<file path="config.mk">
export PLATFORM = ihp-sg13g2
export DESIGN_NAME = mul_div_unit
export DESIGN_NICKNAME = d
export VERILOG_FILES = /design/src/rtl/mul_div_unit_pkg.sv /design/src/rtl/md_sign_fix.sv /design/src/rtl/mul_div_unit.sv
export SDC_FILE = /design/constraint.sdc
export NUM_CORES = 1
export LEC_CHECK = 0
export BUFFER_PORTS_ARGS = -buffer_cell sg13g2_buf_2
export CAP_MARGIN = 20
export CELL_PAD_IN_SITES_DETAIL_PLACEMENT = 0
export CELL_PAD_IN_SITES_GLOBAL_PLACEMENT = 1
export CORE_UTILIZATION = 53
export DETAILED_ROUTE_END_ITERATION = 8
export PLACE_DENSITY = 0.86
export SYNTH_ARGS = -nofsm -noshare
export SYNTH_HDL_FRONTEND = slang
export SYNTH_HIERARCHICAL = 1
export SYNTH_SLANG_ARGS = --single-unit
</file>
<file path="constraint.sdc">
create_clock -name clk -period 5.9 [get_ports clk]
set_input_delay 0.295 -clock clk [delete_from_list [all_inputs] [get_ports clk]]
set_output_delay 0.295 -clock clk [all_outputs]
set_load 0.03 [all_outputs]
</file>
<file path="src/rtl/mul_div_unit_pkg.sv">
// Shared definitions for the iterative RV32M multiply/divide unit:
// ALU operation codes, FSM states and special-case result constants.
package mul_div_unit_pkg;

  localparam int MD_WIDTH = 32;

  // M-extension codes as produced by the ALU control decoder
  localparam logic [4:0] ALU_MUL    = 5'd16;
  localparam logic [4:0] ALU_MULH   = 5'd17;
  localparam logic [4:0] ALU_MULHSU = 5'd18;
  localparam logic [4:0] ALU_MULHU  = 5'd19;
  localparam logic [4:0] ALU_DIV    = 5'd20;
  localparam logic [4:0] ALU_DIVU   = 5'd21;
  localparam logic [4:0] ALU_REM    = 5'd22;
  localparam logic [4:0] ALU_REMU   = 5'd23;

  typedef enum logic [1:0] {
    MD_IDLE = 2'd0,
    MD_CALC = 2'd1,
    MD_FIX  = 2'd2,
    MD_DONE = 2'd3
  } md_state_e;

  // Special-case operands and results that bypass the iterative loop
  localparam logic [MD_WIDTH-1:0] MD_OVF_DIVIDEND = {1'b1, {(MD_WIDTH-1){1'b0}}};
  localparam logic [MD_WIDTH-1:0] MD_OVF_DIVISOR  = {MD_WIDTH{1'b1}};
  localparam logic [MD_WIDTH-1:0] MD_DIVZERO_QUOT = {MD_WIDTH{1'b1}};
  localparam logic [MD_WIDTH-1:0] MD_OVF_REM      = {MD_WIDTH{1'b0}};

  // True for the eight codes the unit is allowed to accept
  function automatic logic isMulDivOp(input logic [4:0] op);
    return (op >= ALU_MUL) && (op <= ALU_REMU);
  endfunction

endpackage

</file>
<file path="src/rtl/md_sign_fix.sv">
// Combinational two's-complement negate for sign handling around the loop.
// In wide mode the whole 2W vector is one number (negated by neg_hi_i);
// otherwise the upper and lower W-bit halves are negated independently.
module md_sign_fix
  import mul_div_unit_pkg::*;
#(
  parameter int W = MD_WIDTH
) (
  input  logic [2*W-1:0] val_i,
  input  logic           wide_i,
  input  logic           neg_hi_i,
  input  logic           neg_lo_i,
  output logic [2*W-1:0] val_o
);

  // Conditional negation, either across the full vector or per half
  always_comb begin
    val_o = val_i;
    if (wide_i) begin
      if (neg_hi_i) val_o = -val_i;
    end else begin
      if (neg_hi_i) val_o[2*W-1:W] = -val_i[2*W-1:W];
      if (neg_lo_i) val_o[W-1:0]   = -val_i[W-1:0];
    end
  end

endmodule

</file>
<file path="src/rtl/mul_div_unit.sv">
// Iterative RV32M multiply/divide unit. One radix-2 step per cycle over
// 32 CALC cycles on unsigned magnitudes, followed by a FIX cycle that
// restores the sign and picks the requested word.
module mul_div_unit
  import mul_div_unit_pkg::*;
#(
  parameter int XLEN = MD_WIDTH
) (
  input  logic            clk,
  input  logic            rst_n,
  input  logic            start,
  input  logic            flush,
  input  logic [4:0]      operation,
  input  logic [XLEN-1:0] src_a,
  input  logic [XLEN-1:0] src_b,
  output logic            busy,
  output logic            done,
  output logic [XLEN-1:0] result
);

  md_state_e state_q, state_d;
  logic [4:0]      count_q, count_d;
  logic [4:0]      op_q;
  logic [XLEN-1:0] a_q, b_q, rem_q, quo_q, result_q;
  logic [2*XLEN-1:0] acc_q;
  logic            sign_q, remSign_q;
  logic            busy_q, busy_d, done_q, done_d;

  logic            accept, isDivIn, signA, signB, divZero, overflow, special;
  logic [XLEN-1:0] specialRes, absA, absB, finalRes;
  logic [XLEN:0]   mulSum, divTrial;
  logic            divGe, opIsMul, selLow;
  logic [2*XLEN-1:0] fixed;

  assign isDivIn = (operation >= ALU_DIV) && (operation <= ALU_REMU);
  assign accept  = (state_q == MD_IDLE) && start && !flush && isMulDivOp(operation);

  // Decode operand signedness and detect results that skip the loop
  always_comb begin
    signA      = 1'b0;
    signB      = 1'b0;
    specialRes = '0;
    case (operation)
      ALU_MUL, ALU_MULH, ALU_DIV, ALU_REM: begin
        signA = 1'b1;
        signB = 1'b1;
      end
      ALU_MULHSU: signA = 1'b1;
      default: ;
    endcase
    divZero  = isDivIn && (src_b == '0);
    overflow = ((operation == ALU_DIV) || (operation == ALU_REM)) &&
               (src_a == MD_OVF_DIVIDEND) && (src_b == MD_OVF_DIVISOR);
    special  = divZero || overflow;
    if (divZero)
      specialRes = ((operation == ALU_DIV) || (operation == ALU_DIVU)) ? MD_DIVZERO_QUOT : src_a;
    else if (overflow)
      specialRes = (operation == ALU_DIV) ? MD_OVF_DIVIDEND : MD_OVF_REM;
  end

  md_sign_fix #(.W(XLEN)) u_absFix (
    .val_i    ({src_a, src_b}),
    .wide_i   (1'b0),
    .neg_hi_i (signA & src_a[XLEN-1]),
    .neg_lo_i (signB & src_b[XLEN-1]),
    .val_o    ({absA, absB})
  );

  // One shift-add (multiply) or restoring-subtract (divide) step
  always_comb begin
    mulSum   = {1'b0, acc_q[2*XLEN-1:XLEN]} + (acc_q[0] ? {1'b0, a_q} : '0);
    divTrial = {rem_q, quo_q[XLEN-1]} - {1'b0, b_q};
    divGe    = !divTrial[XLEN];
  end

  assign opIsMul = (op_q <= ALU_MULHU);
  assign selLow  = (op_q == ALU_MUL) || (op_q == ALU_DIV) || (op_q == ALU_DIVU);

  md_sign_fix #(.W(XLEN)) u_resFix (
    .val_i    (opIsMul ? acc_q : {rem_q, quo_q}),
    .wide_i   (opIsMul),
    .neg_hi_i (opIsMul ? sign_q : remSign_q),
    .neg_lo_i (sign_q),
    .val_o    (fixed)
  );

  assign finalRes = selLow ? fixed[XLEN-1:0] : fixed[2*XLEN-1:XLEN];

  // FSM state register plus iteration counter and registered status outputs
  always_ff @(posedge clk or negedge rst_n) begin
    if (!rst_n) begin
      state_q <= MD_IDLE;
      count_q <= '0;
      busy_q  <= 1'b0;
      done_q  <= 1'b0;
    end else begin
      state_q <= state_d;
      count_q <= count_d;
      busy_q  <= busy_d;
      done_q  <= done_d;
    end
  end

  // Next-state logic; flush wins over every other transition
  always_comb begin
    state_d = state_q;
    if (flush) begin
      state_d = MD_IDLE;
    end else begin
      case (state_q)
        MD_IDLE: if (accept) state_d = special ? MD_DONE : MD_CALC;
        MD_CALC: if (count_q == 5'd31) state_d = MD_FIX;
        MD_FIX:  state_d = MD_DONE;
        MD_DONE: state_d = MD_IDLE;
        default: state_d = MD_IDLE;
      endcase
    end
  end

  // Outputs are derived from the next state so they register cleanly
  always_comb begin
    busy_d  = (state_d != MD_IDLE);
    done_d  = (state_d == MD_DONE);
    count_d = ((state_q == MD_CALC) && (state_d == MD_CALC)) ? count_q + 5'd1 : 5'd0;
  end

  // Operand latch, iterative datapath and result register
  always_ff @(posedge clk or negedge rst_n) begin
    if (!rst_n) begin
      op_q      <= '0;
      a_q       <= '0;
      b_q       <= '0;
      acc_q     <= '0;
      rem_q     <= '0;
      quo_q     <= '0;
      sign_q    <= 1'b0;
      remSign_q <= 1'b0;
      result_q  <= '0;
    end else if (accept) begin
      op_q      <= operation;
      a_q       <= absA;
      b_q       <= absB;
      acc_q     <= {{XLEN{1'b0}}, absB};
      rem_q     <= '0;
      quo_q     <= absA;
      sign_q    <= (signA & src_a[XLEN-1]) ^ (signB & src_b[XLEN-1]);
      remSign_q <= signA & src_a[XLEN-1];
      if (special) result_q <= specialRes;
    end else if (state_q == MD_CALC) begin
      if (opIsMul) begin
        acc_q <= {mulSum, acc_q[XLEN-1:1]};
      end else begin
        rem_q <= divGe ? divTrial[XLEN-1:0] : {rem_q[XLEN-2:0], quo_q[XLEN-1]};
        quo_q <= {quo_q[XLEN-2:0], divGe};
      end
    end else if ((state_q == MD_FIX) && !flush) begin
      result_q <= finalRes;
    end
  end

  assign busy   = busy_q;
  assign done   = done_q;
  assign result = result_q;

endmodule

</file>
# == After elaboration in Yosys (flattened, before gate mapping) ==
# Cells that the tools add are included.
# classes
eq_ne,20
n_reduce_logical,28
bitwise_logic,3
add_sub_neg,8
magnitude_cmp,4
mux,36
# op_table
cell,count
$mux 32,21
$mux 64,6
$neg 32->32,4
$eq 32x32->1 const B,2
$neg 64->64,1
$eq 5x5->1 const B,10
$add 32x32->33,1
$sub 33x32->33,1
$logic_not 32->1,1
$ge 5x5->1 const B,2
$le 5x5->1 const B,2
$logic_and 1x1->1,10
$mux 2,4
$pmux 2 s4,1
$reduce_bool 2->1,4
$eq 2x2->1 const B,3
$add 5x1->5 const B,1
$logic_or 1x1->1,5
$mux 5,1
$reduce_or 5->1,1
$eq 2x1->1 const B,2
$ne 2x2->1 const B,2
$reduce_and 2->1,2
$reduce_or 4->1,1
other kinds (7),11
# word_totals
out_inout_bits,34
regBits,240

# == Logic depth before layout (Yosys ltp) ==
# Gate-level depths: netlist of run 1.
# logic_depth
depth_word,12
mapped_depth,21
depth_no_buf,16

# == By module ==
# The synthesis of run 1 kept the hierarchy.
# by_module_without_submodules
module,n_inst,cells_each,area_each_um2
mul_div_unit,1,1996,29005.1
md_sign_fix,2,232,2431.3

# == Worst setup path before layout of run 1 ==
# No wires, ideal clock.
# synth_path
path_kind,register to register
from,register acc_q[0]
to,"register result_q[4], in the netlist result[4]"
stages_incl_launch_ff,17
t_arrival_ns,2.367
required_ns,5.774
path_slack_ns,3.406
cell_sequence,dfrbpq_1 buf_2 buf_2 buf_2 buf_1 buf_1 buf_1 mux2_1 or4_1 or4_1 or4_1 a21oi_2 a21oi_1 xor2_1 mux2_1 a21oi_1 o21ai_1
# synth_via
elab_chain_len,8
# synth_lines
element,line,source
from (decl),mul_div_unit.sv:25,logic [2*XLEN-1:0] acc_q;
from (signal assigned),mul_div_unit.sv:143,"acc_q <= {{XLEN{1'b0}}, absB};"
from (signal assigned),mul_div_unit.sv:151,"acc_q <= {mulSum, acc_q[XLEN-1:1]};"
$mux 64,mul_div_unit.sv:80,".val_i (opIsMul ? acc_q : {rem_q, quo_q}),"
$neg 64->64,md_sign_fix.sv:20,if (neg_hi_i) val_o = -val_i;
$mux 64,md_sign_fix.sv:20,
$mux 64,md_sign_fix.sv:19,if (wide_i) begin
net fixed[36],mul_div_unit.sv:33,logic [2*XLEN-1:0] fixed;
$mux 32,mul_div_unit.sv:87,assign finalRes = selLow ? fixed[XLEN-1:0] : fixed[2*XLEN-1:XLEN];
$mux 32,mul_div_unit.sv:156,end else if ((state_q == MD_FIX) && !flush) begin
$mux 32,mul_div_unit.sv:149,end else if (state_q == MD_CALC) begin
$mux 32,mul_div_unit.sv:139,end else if (accept) begin
to (signal assigned),mul_div_unit.sv:148,if (special) result_q <= specialRes;
to (signal assigned),mul_div_unit.sv:157,result_q <= finalRes;
to (decl),mul_div_unit.sv:24,"logic [XLEN-1:0] a_q, b_q, rem_q, quo_q, result_q;"
# The timed path passes the listed nets, and every way through them passes these cells. The select of a mux whose other input is x is not followed.
# A chain may end at the register's enable or synchronous reset.

# == Worst setup path after layout of run 1 ==
# layout_path
from,register b_q[0]
to,register rem_q[13]
# layout_via
elab_chain_len,5
# layout_lines
element,line,source
from (decl),mul_div_unit.sv:24,
from (signal assigned),mul_div_unit.sv:142,b_q <= absB;
$sub 33x32->33,mul_div_unit.sv:72,"divTrial = {rem_q, quo_q[XLEN-1]} - {1'b0, b_q};"
$mux 32,mul_div_unit.sv:153,"rem_q <= divGe ? divTrial[XLEN-1:0] : {rem_q[XLEN-2:0], quo_q[XLEN-1]};"
$mux 32,mul_div_unit.sv:150,if (opIsMul) begin
$mux 32,mul_div_unit.sv:149,
$mux 32,mul_div_unit.sv:139,
to (signal assigned),mul_div_unit.sv:153,
to (decl),mul_div_unit.sv:24,
# No other way between the ends. The select of a mux whose other input is x is not followed.

==> results of run 1 <==
-- final timing paths --
path / startpoint / to / slack, ns / depth (start not counted)
max: b_q[0] / rem_q[13] / 2.11 / 17
min: flush / state_q[0] / 0.15 / 2
max reg2reg: b_q[0] / rem_q[13] / 2.11 / 17
min reg2reg: result[23] / result[23] / 0.29 / 2
max in group asynchronous: rst_n / acc_q[38] / 4.31 / 6
min in group asynchronous: rst_n / count_q[2] / 0.27 / 1
-- per-stage QoR --
| step | worst slack [ns] | std cells |
|---|---|---|
| 2_1_floorplan | 3.41 | 2463 |
| 3_3_place_gp | 2.31 | 2510 |
| 3_5_place_dp | 2.19 | 2510 |
| 4_1_cts | 2.19 | 2551 |
| 5_1_grt | 1.89 | 2551 |
| 6_report | 2.11 | 2551 |
-- sequential cells by signal, indices dropped and copies added (netlist names) --
| name | count |
|---|---|
| count_q | 5 |
| result | 32 |
| state_q | 2 |
| a_q | 32 |
| remSign_q | 1 |
| op_q | 5 |
| busy | 1 |
| quo_q | 32 |
| acc_q | 64 |
| rem_q | 32 |
| done | 1 |
| sign_q | 1 |
| b_q | 32 |
-- final cells by class --
type / count / area share [%]
repair buffers: 289 / 6.44
multi-input cells: 1877 / 54.2
tie cells: 4 / 0.0816
inverters: 100 / 1.54
flip-flops and latches: 240 / 33.1
clock buffers: 41 / 4.68
-- kinds of logic after synthesis --
group                     after synthesis  synth area share (%)
muxes                                 117                  6.27
and+or+nand+nor                       931                  23.7
xor gates and xnor gates              244                  10.5
DFF                                   240                  34.7
buffers and inverters                 342                  8.34
AOI/OAI and AO/OA                     585                  16.5
other                                   1                0.0214
-- power groups by stage --
stage	Sequential (µW)	Clock [µW]	Combinational (µW)
4_1_cts	3160	1410	2450
5_1_grt	3210	1470	2720
3_5_place_dp	3180	0	2430
3_3_place_gp	3160	0	2400
2_1_floorplan	2900	0	2250
6_report	3170	1410	2510
-- cells in the mapped netlist, types with 7 or more instances --
| library cell | instances |
|---|---|
| a21oi_2 | 7 |
| inv_1 | 99 |
| and3_1 | 7 |
| nor3_1 | 46 |
| nor2b_1 | 30 |
| mux2_1 | 116 |
| o21ai_1 | 337 |
| buf_4 | 8 |
| nor4_1 | 54 |
| buf_2 | 17 |
| nand2_1 | 334 |
| or4_1 | 19 |
| and2_1 | 63 |
| nor2_1 | 177 |
| xnor2_1 | 195 |
| a21o_1 | 20 |
| buf_8 | 19 |
| buf_1 | 194 |
| xor2_1 | 49 |
| a221oi_1 | 13 |
| a22oi_1 | 45 |
| nor2_2 | 21 |
| or3_1 | 9 |
| nor3_2 | 11 |
| dfrbpq_1 | 240 |
| nand4_1 | 23 |
| nand2b_1 | 45 |
| nand3_1 | 33 |
| a21oi_1 | 162 |
| or2_1 | 38 |
-- metal layers --
metal   share of wire (%)  up-vias  global-route usage, %  wire, µm
Metal1                  -     8606                      -         -
Metal2                 47     8303                   30.9     39900
Metal3                 46      765                   21.8     39100
Metal4                6.7       11                  0.788      5700
Metal5              0.099        -                      0        84
==> flow_metrics.py, run 1 <==
metrics = {
    "power_and_ir_drop": {
        "leakage_uw": 1.90,
        "seq_power_share_pct": 44.7,
        "finalPower_uw": 7090,
        "clockPowerShare_pct": 19.9,
        "p_int_uw": 4770,
        "switching_share_pct": 32.7,
        "p_comb_share_pct": 35.4,
        "power_density_nw_per_um2": 199,
        "switchingPower_uw": 2320,
        "peakVddDrop_v": 0.0107,
    },
    "critical_path": {
        "crit_required_ns": 6.06,
        "setup.worst_path.end_class": "flip-flop",
        "critPathTopFamily": "compound AO/OA/AOI/OAI gates",
        "worst_path_max_delay_cell": "a221oi_1",
        "crit_path_frequent_cell": "a221oi_1",
        "path_buf_inv": 2,
        "cpPeakStageDelay_ns": 0.42,
        "crit_chain": "nor2b_2 -> a221oi_1 -> a21o_2 -> a221oi_1 -> o21ai_1 -> nand4_1 -> nand4_1 -> a221oi_1 -> nor3_2 -> nor4_1 -> nor4_2 -> xnor2_1 -> buf_1 -> buf_1 -> nor3_2 -> xnor2_1 -> o21ai_1",
        "critPathMaxFanout": 8,
        "crit_type": "flip-flop to flip-flop",
        "worst_setup_path_start_kind": "flip-flop",
        "cp_data_arrival_time_ns": 3.95,
    },
    "cts": {
        "cts_resized": 0,
        "cts_made_buffers": 39,
        "clock_latency_ns": 0.30,
        "cts_tree": "done",
        "ctsHtreeMaxLevel": 3,
        "cts_max_path_buffers": 3,
        "clkSlewWorstSetupHoldPaths_ns": 0.03,
        "clock_tree.root_cell": "buf_8",
        "cts.sinks": 240,
        "postCtsSetupRepairBufs": 0,
        "postCtsHoldBufs": 0,
    },
    "sta": {
        "min_period_ns": 3.79,
        "slew-limit-headroom_pct": 73.1,
        "worst_pin_slew_ns": 0.673,
        "hold_slack_ns": 0.154,
        "hold_violations": 0,
        "setup-tns-final_ns": 0,
        "finClkSkew_ns": 0.0111,
        "fin_crit_sh_pct": 64.2,
        "slew_viol_final": 0,
        "fanout_violations": 0,
        "finalSetupViolCount": 0,
        "grt_setup_unrepaired": "false",
        "fmax_mhz": 264,
    },
    "place": {
        "dp_hpwl_um": 69400,
        "postPlaceCellArea_um2": 33900,
        "io_buffers": 106,
        "place_congestion": 0.597,
    },
    "logic_synthesis": {
        "postSynthCellCount": 2460,
        "yosysSeqAreaShare_pct": 34.7,
        "yosys-top-cells-area": "dfrbpq_1 (35%), o21ai_1 (9.0%), xnor2_1 (8.4%)",
        "ys.warnings.count": 5,
        "synth-main-ff-cell": "dfrbpq_1",
        "ys_types": 47,
        "synth.ff_latch_count": 240,
        "avgSynthCellArea_um2": 13.8,
        "synth_area_leader_cell": "dfrbpq_1",
        "synth_top_area_share_pct": 34.7,
        "netlist_area_um2": 33900,
    },
    "layout": {
        "final_common_cell": "o21ai_1",
        "antenna_cells": 0,
        "final_cell_area_um2": 35600,
        "fill_cells": 3494,
        "utilization_pct": 56.5,
        "seq_area_um2": 11800,
        "multi_input_area_um2": 19300,
        "layout-drive-gt1-share_pct": 8.00,
        "syn2layout_area_growth_pct": 5.01,
        "layout.nets": 2624,
        "final_cell_mix": "o21ai_1 (337), nand2_1 (334), dfrbpq_1 (240), xnor2_1 (195), buf_1 (183)",
    },
    "routing": {
        "vias": 17685,
        "firstDrtPassIters": 5,
        "drt-total-wl_um": 84700,
        "post_drt_wl_per_cell_um": 33.2,
        "via_per_inst": 6.93,
        "drc": 0,
        "antenna_left": 0,
        "dr.first_iter.drc_count": 1292,
    },
    "floorplanning": {
        "die_area_um2": 82800,
        "rows": 66,
        "start_util_pct": 53.8,
        "die_w_um": 288,
        "core-area_um2": 63000,
        "pin_count": 107,
        "die_h_um": 288,
        "nWellTaps": 0,
    },
    "outcome": {
        "status": "complete, no violations",
    },
    "grt": {
        "grt_max_degree": 9,
        "grt_pass1_vias": 17214,
        "grt_use_total_pct": 13.2,
        "antenna_found_initial": 0,
        "grt_remaining_overflow": 0,
        "grt_pass1_wl_um": 125000,
    },
    "worst_hold_path": {
        "hp-class": "input port to flip-flop",
    },
    "job": {
        "cap_violations": 0,
    },
}
Note: power is estimated with default switching activity, not from simulation.
==> run 2: changes to the inputs <==
--- a/config.mk
+++ b/config.mk
@@ -9,9 +9,9 @@
 export CAP_MARGIN = 20
 export CELL_PAD_IN_SITES_DETAIL_PLACEMENT = 0
 export CELL_PAD_IN_SITES_GLOBAL_PLACEMENT = 1
-export CORE_UTILIZATION = 53
+export CORE_UTILIZATION = 49
 export DETAILED_ROUTE_END_ITERATION = 8
-export PLACE_DENSITY = 0.86
+export PLACE_DENSITY = 0.81
 export SYNTH_ARGS = -nofsm -noshare
 export SYNTH_HDL_FRONTEND = slang
 export SYNTH_HIERARCHICAL = 1
==> constraint.sdc (replaced) <==
create_clock -name clk -period 3.5 [get_ports clk]
set_input_delay 0.175 -clock clk [delete_from_list [all_inputs] [get_ports clk]]
set_output_delay 0.175 -clock clk [all_outputs]
set_load 0.03 [all_outputs]
==> flow_metrics.py, run 2 (synthesis gave the netlist of run 1 again) <==
metrics = {
    "outcome": {
        "status": "complete, no violations",
    },
    "critical_path": {
        "crit_required_ns": 3.67,
        "setup.worst_path.end_class": "flip-flop",
        "worst_setup_path_start_kind": "flip-flop",
        "cpPeakStageDelay_ns": 0.31,
        "path_buf_inv": 7,
        "critPathTopFamily": "buffers and inverters",
        "critPathMaxFanout": 8,
        "crit_path_frequent_cell": "buf_1",
        "crit_chain": "buf_8 -> buf_2 -> buf_4 -> buf_1 -> buf_1 -> buf_1 -> a21oi_1 -> nor2_1 -> inv_1 -> o21ai_1 -> nand2b_1 -> nor2_1 -> a21oi_1 -> a22oi_1 -> or3_1 -> a221oi_1 -> or3_1 -> xor2_1 -> nand2_1 -> xnor2_1 -> o21ai_1",
        "crit_type": "flip-flop to flip-flop",
        "worst_path_max_delay_cell": "dfrbpq_1",
        "cp_data_arrival_time_ns": 3.28,
    },
    "grt": {
        "grt_pass1_vias": 16992,
        "grt_pass1_wl_um": 127000,
        "antenna_found_initial": 0,
        "grt_remaining_overflow": 0,
        "grt_max_degree": 9,
        "grt_use_total_pct": 12.4,
    },
    "floorplanning": {
        "start_util_pct": 49.5,
        "die_area_um2": 88800,
        "core-area_um2": 68500,
        "die_w_um": 298,
        "rows": 69,
        "nWellTaps": 0,
        "die_h_um": 298,
        "pin_count": 107,
    },
    "layout": {
        "layout.nets": 2643,
        "antenna_cells": 0,
        "syn2layout_area_growth_pct": 5.76,
        "largest_reg_flops": 64,
        "final_common_cell": "o21ai_1",
        "top_register": "acc_q",
        "fill_cells": 3979,
        "final_cell_mix": "o21ai_1 (337), nand2_1 (334), dfrbpq_1 (240), xnor2_1 (195), buf_1 (179)",
        "multi_input_area_um2": 19300,
        "final_cell_area_um2": 35800,
        "seq_area_um2": 11800,
        "utilization_pct": 52.3,
        "layout-drive-gt1-share_pct": 8.79,
    },
    "cts": {
        "cts_max_path_buffers": 3,
        "cts.sinks": 240,
        "cts_resized": 0,
        "cts_tree": "done",
        "clkSlewWorstSetupHoldPaths_ns": 0.03,
        "clock_latency_ns": 0.31,
        "ctsHtreeMaxLevel": 3,
        "clock_tree.root_cell": "buf_8",
        "cts_made_buffers": 39,
    },
    "routing": {
        "firstDrtPassIters": 5,
        "vias": 17838,
        "dr.first_iter.drc_count": 1406,
        "wl_metal3_um": 39400,
        "post_drt_wl_per_cell_um": 33.6,
        "dr_wl_metal4_um": 5460,
        "antenna_left": 0,
        "drc": 0,
        "wl_metal2_um": 41300,
        "drt-total-wl_um": 86300,
        "via_per_inst": 6.94,
    },
    "place": {
        "dp_slack_ns": 0.469,
        "dp_hpwl_um": 70300,
        "io_buffers": 106,
        "place_congestion": 0.564,
        "postPlaceCellArea_um2": 34100,
    },
    "sta": {
        "finalSetupViolCount": 0,
        "fin_crit_sh_pct": 88.7,
        "finClkSkew_ns": 0.0167,
        "grt_setup_unrepaired": "false",
        "fin_ws_ns": 0.394,
        "slew-limit-headroom_pct": 72.2,
        "fanout_violations": 0,
        "slew_viol_final": 0,
        "min_period_ns": 3.11,
        "worst_pin_slew_ns": 0.698,
        "setup-tns-final_ns": 0,
        "fmax_mhz": 322,
        "hold_violations": 0,
    },
    "power_and_ir_drop": {
        "power_density_nw_per_um2": 337,
        "peakVddDrop_v": 0.0129,
        "finalPower_uw": 12100,
        "leakage_uw": 2.22,
    },
    "job": {
        "cap_violations": 0,
    },
    "worst_hold_path": {
        "hp-class": "input port to flip-flop",
    },
}
## run 2: cell types whose count changed in the layout (fill, tap and decap cells not counted), sizes merged
| cell | before | now |
|---|---|---|
| buf | 330 | 348 |
| dlygate4sd3 | 0 | 1 |
## run 2: worst register-to-register path: stages (launching register included)
cell      delay (ns)
dfrbpq_1        0.31
buf_8           0.14
buf_2           0.11
buf_4           0.13
buf_1           0.15
buf_1           0.15
buf_1           0.17
a21oi_1         0.09
nor2_1          0.12
inv_1           0.09
o21ai_1         0.15
nand2b_1        0.11
nor2_1          0.06
a21oi_1         0.12
a22oi_1         0.12
or3_1           0.20
a221oi_1        0.15
or3_1           0.18
xor2_1          0.12
nand2_1         0.08
xnor2_1         0.11
o21ai_1         0.09
## run 2: timing repair
item                      CTS  global route
setup buffers               0             0
hold endpoints to repair    2             0
hold buffers                1             0
## run 2: per-stage QoR
step	cells	hold WS [ns]
final	2570	0.111
after global routing	2570	0.0682
after CTS	2570	0.0734
after detailed placement	2528	0.276
after global placement	2528	0.271
after floorplan	2463	0.238
## run 2: where the power goes
group          switching, µW  total [µW]  internal [µW]
clock                    868        2380           1520
sequential               661        5350           4690
combinational           2450        4320           1870
## run 2: path summary, 6_finish.rpt
kind	startpoint	end	slack (ns)	cells after the start
max in group asynchronous	rst_n	a_q[7]	2.27	6
hold reg to reg	result[14]	result[14]	0.28	2
hold / removal	operation[2]	op_q[2]	0.11	2
setup / recovery	acc_q[0]	acc_q[61]	0.39	21
min in group asynchronous	rst_n	acc_q[28]	0.12	1
setup reg to reg	acc_q[0]	acc_q[61]	0.39	21
## run 2: final cells by class
class | count | area share [%]
Multi-Input combinational cell | 1877 | 53.8
Clock buffer | 41 | 4.64
Inverter | 100 | 1.52
Tie cell | 4 | 0.0810
Sequential cell | 240 | 32.8
Timing Repair Buffer | 308 | 7.10
## run 2: routing by layer
layer / track usage (%) / vias up / share of wire, %
Metal1: - / 8663 / -
Metal2: 29.1 / 8439 / 48
Metal5: 0 / - / 0.16
Metal4: 0.812 / 20 / 6.3
Metal3: 20.5 / 716 / 46
==> run 3: changes to the inputs <==
--- a/config.mk
+++ b/config.mk
@@ -9,9 +9,9 @@
 export CAP_MARGIN = 20
 export CELL_PAD_IN_SITES_DETAIL_PLACEMENT = 0
 export CELL_PAD_IN_SITES_GLOBAL_PLACEMENT = 1
-export CORE_UTILIZATION = 49
+export CORE_UTILIZATION = 45
 export DETAILED_ROUTE_END_ITERATION = 8
-export PLACE_DENSITY = 0.81
+export PLACE_DENSITY = 0.78
 export SYNTH_ARGS = -nofsm -noshare
 export SYNTH_HDL_FRONTEND = slang
 export SYNTH_HIERARCHICAL = 1
==> flow_metrics.py, run 3 (synthesis gave the netlist of run 1 again) <==
metrics = {
    "place": {
        "postPlaceCellArea_um2": 34100,
        "place_congestion": 0.524,
        "place_inst": 2530,
        "io_buffers": 106,
        "dp_hpwl_um": 71300,
    },
    "power_and_ir_drop": {
        "switching_share_pct": 33.3,
        "switchingPower_uw": 4020,
        "clockPowerShare_pct": 19.9,
        "power_density_nw_per_um2": 338,
        "leakage_uw": 2.60,
        "peakVddDrop_v": 0.0118,
        "p_int_uw": 8070,
        "finalPower_uw": 12100,
        "p_comb_share_pct": 35.9,
        "seq_power_share_pct": 44.2,
    },
    "layout": {
        "largest_reg_flops": 64,
        "layout-drive-gt1-share_pct": 8.40,
        "syn2layout_area_growth_pct": 5.70,
        "final_cell_mix": "o21ai_1 (337), nand2_1 (334), dfrbpq_1 (240), xnor2_1 (195), buf_1 (191)",
        "final_cell_area_um2": 35800,
        "final_cells": 2572,
        "multi_input_area_um2": 19300,
        "layout.nets": 2645,
        "seq_area_um2": 11800,
        "fill_cells": 4479,
        "top_register": "acc_q",
        "final_common_cell": "o21ai_1",
        "antenna_cells": 0,
        "utilization_pct": 48.0,
    },
    "floorplanning": {
        "core-area_um2": 74600,
        "die_area_um2": 95700,
        "die_h_um": 309,
        "pin_count": 107,
        "rows": 72,
        "nWellTaps": 0,
        "die_w_um": 309,
        "start_util_pct": 45.4,
    },
    "routing": {
        "dr.first_iter.drc_count": 1348,
        "drt-total-wl_um": 87300,
        "antenna_left": 0,
        "vias": 17752,
        "post_drt_wl_per_cell_um": 33.9,
        "via_per_inst": 6.90,
        "firstDrtPassIters": 5,
        "drc": 0,
    },
    "grt": {
        "grt_use_total_pct": 11.7,
        "grt_pass1_vias": 17054,
        "antenna_found_initial": 0,
        "grt_max_degree": 9,
        "grt_pass1_wl_um": 128000,
        "grt_remaining_overflow": 0,
    },
    "cts": {
        "cts_made_buffers": 39,
        "postCtsSetupRepairBufs": 0,
        "clock_tree.root_cell": "buf_8",
        "postCtsHoldBufs": 1,
        "cts_tree": "done",
        "cts.sinks": 240,
        "clock_latency_ns": 0.32,
        "cts_resized": 0,
        "cts_max_path_buffers": 3,
        "clkSlewWorstSetupHoldPaths_ns": 0.03,
        "ctsHtreeMaxLevel": 3,
    },
    "sta": {
        "min_period_ns": 3.23,
        "hold_violations": 0,
        "finClkSkew_ns": 0.0191,
        "slew_viol_final": 0,
        "slew-limit-headroom_pct": 58.4,
        "fanout_violations": 0,
        "grt_setup_unrepaired": "false",
        "worst_pin_slew_ns": 1.04,
        "fin_crit_sh_pct": 92.2,
        "finalSetupViolCount": 0,
        "fmax_mhz": 310,
        "setup-tns-final_ns": 0,
    },
    "critical_path": {
        "crit_required_ns": 3.68,
        "cp_data_arrival_time_ns": 3.41,
        "worst_setup_path_start_kind": "flip-flop",
        "crit_type": "flip-flop to flip-flop",
        "critPathMaxFanout": 8,
        "setup.worst_path.end_class": "flip-flop",
    },
    "worst_hold_path": {
        "hp-class": "input port to flip-flop",
    },
    "job": {
        "cap_violations": 0,
    },
    "outcome": {
        "status": "complete, no violations",
    },
}
run 3: cell types whose count changed in the layout (fill, tap and decap cells not counted), sizes merged:
| cell | change |
|---|---|
| buf | +2 |
run 3: layout make-up:
cell class                      instances  area share [%]
Multi-Input combinational cell       1877            53.9
Tie cell                                4          0.0811
Inverter                              100            1.53
Sequential cell                       240            32.8
Clock buffer                           41            4.65
Timing Repair Buffer                  310            7.04
run 3: final timing paths:
kind / startpoint / end / slack, ns / depth (start not counted)
worst max-delay path: acc_q[0] / acc_q[62] / 0.27 / 20
worst min-delay path: operation[2] / op_q[2] / 0.15 / 2
worst max register to register: acc_q[0] / acc_q[62] / 0.27 / 20
worst min register to register: result[13] / result[13] / 0.28 / 2
max in group asynchronous: rst_n / acc_q[42] / 2.25 / 5
min in group asynchronous: rst_n / acc_q[4] / 0.29 / 2
run 3: metrics by stage:
stage	worst slack, ns	hold WS (ns)
global route	0.0459	0.107
detailed placement	0.380	0.276
global placement	0.496	0.269
finish	0.272	0.146
floorplan	1.01	0.238
CTS	0.363	0.111
run 3: power by group through the flow:
| stage | Sequential, µW | Combinational, µW | Clock, µW |
|---|---|---|---|
| 6_report | 5350 | 4340 | 2400 |
| 5_1_grt | 5430 | 4740 | 2500 |
| 4_1_cts | 5340 | 4270 | 2400 |
| 3_5_place_dp | 5370 | 4250 | 0 |
| 3_3_place_gp | 5350 | 4180 | 0 |
| 2_1_floorplan | 4890 | 3800 | 0 |
run 3: routing by layer:
metal	routed length [µm]	global-route usage, %	up-vias
Metal1	-	-	8669
Metal2	41300	27.3	8322
Metal3	39900	19.5	744
Metal4	5790	0.773	17
Metal5	225	0.0542	-
run 3: critical path, stage by stage, from the launching register on:
cell and delay, ns:
dfrbpq_1 0.26, buf_1 0.19, buf_1 0.19, buf_1 0.19, buf_1 0.18, a21oi_1 0.14, nand2b_1 0.12, nor2_1 0.13
inv_1 0.08, o21ai_1 0.12, nand2b_1 0.10, nor2_1 0.06, a21oi_1 0.14, a22oi_1 0.14, or3_1 0.23, a221oi_1 0.16
or3_1 0.18, nand3_1 0.15, a21oi_1 0.13, mux2_1 0.13, o21ai_1 0.06
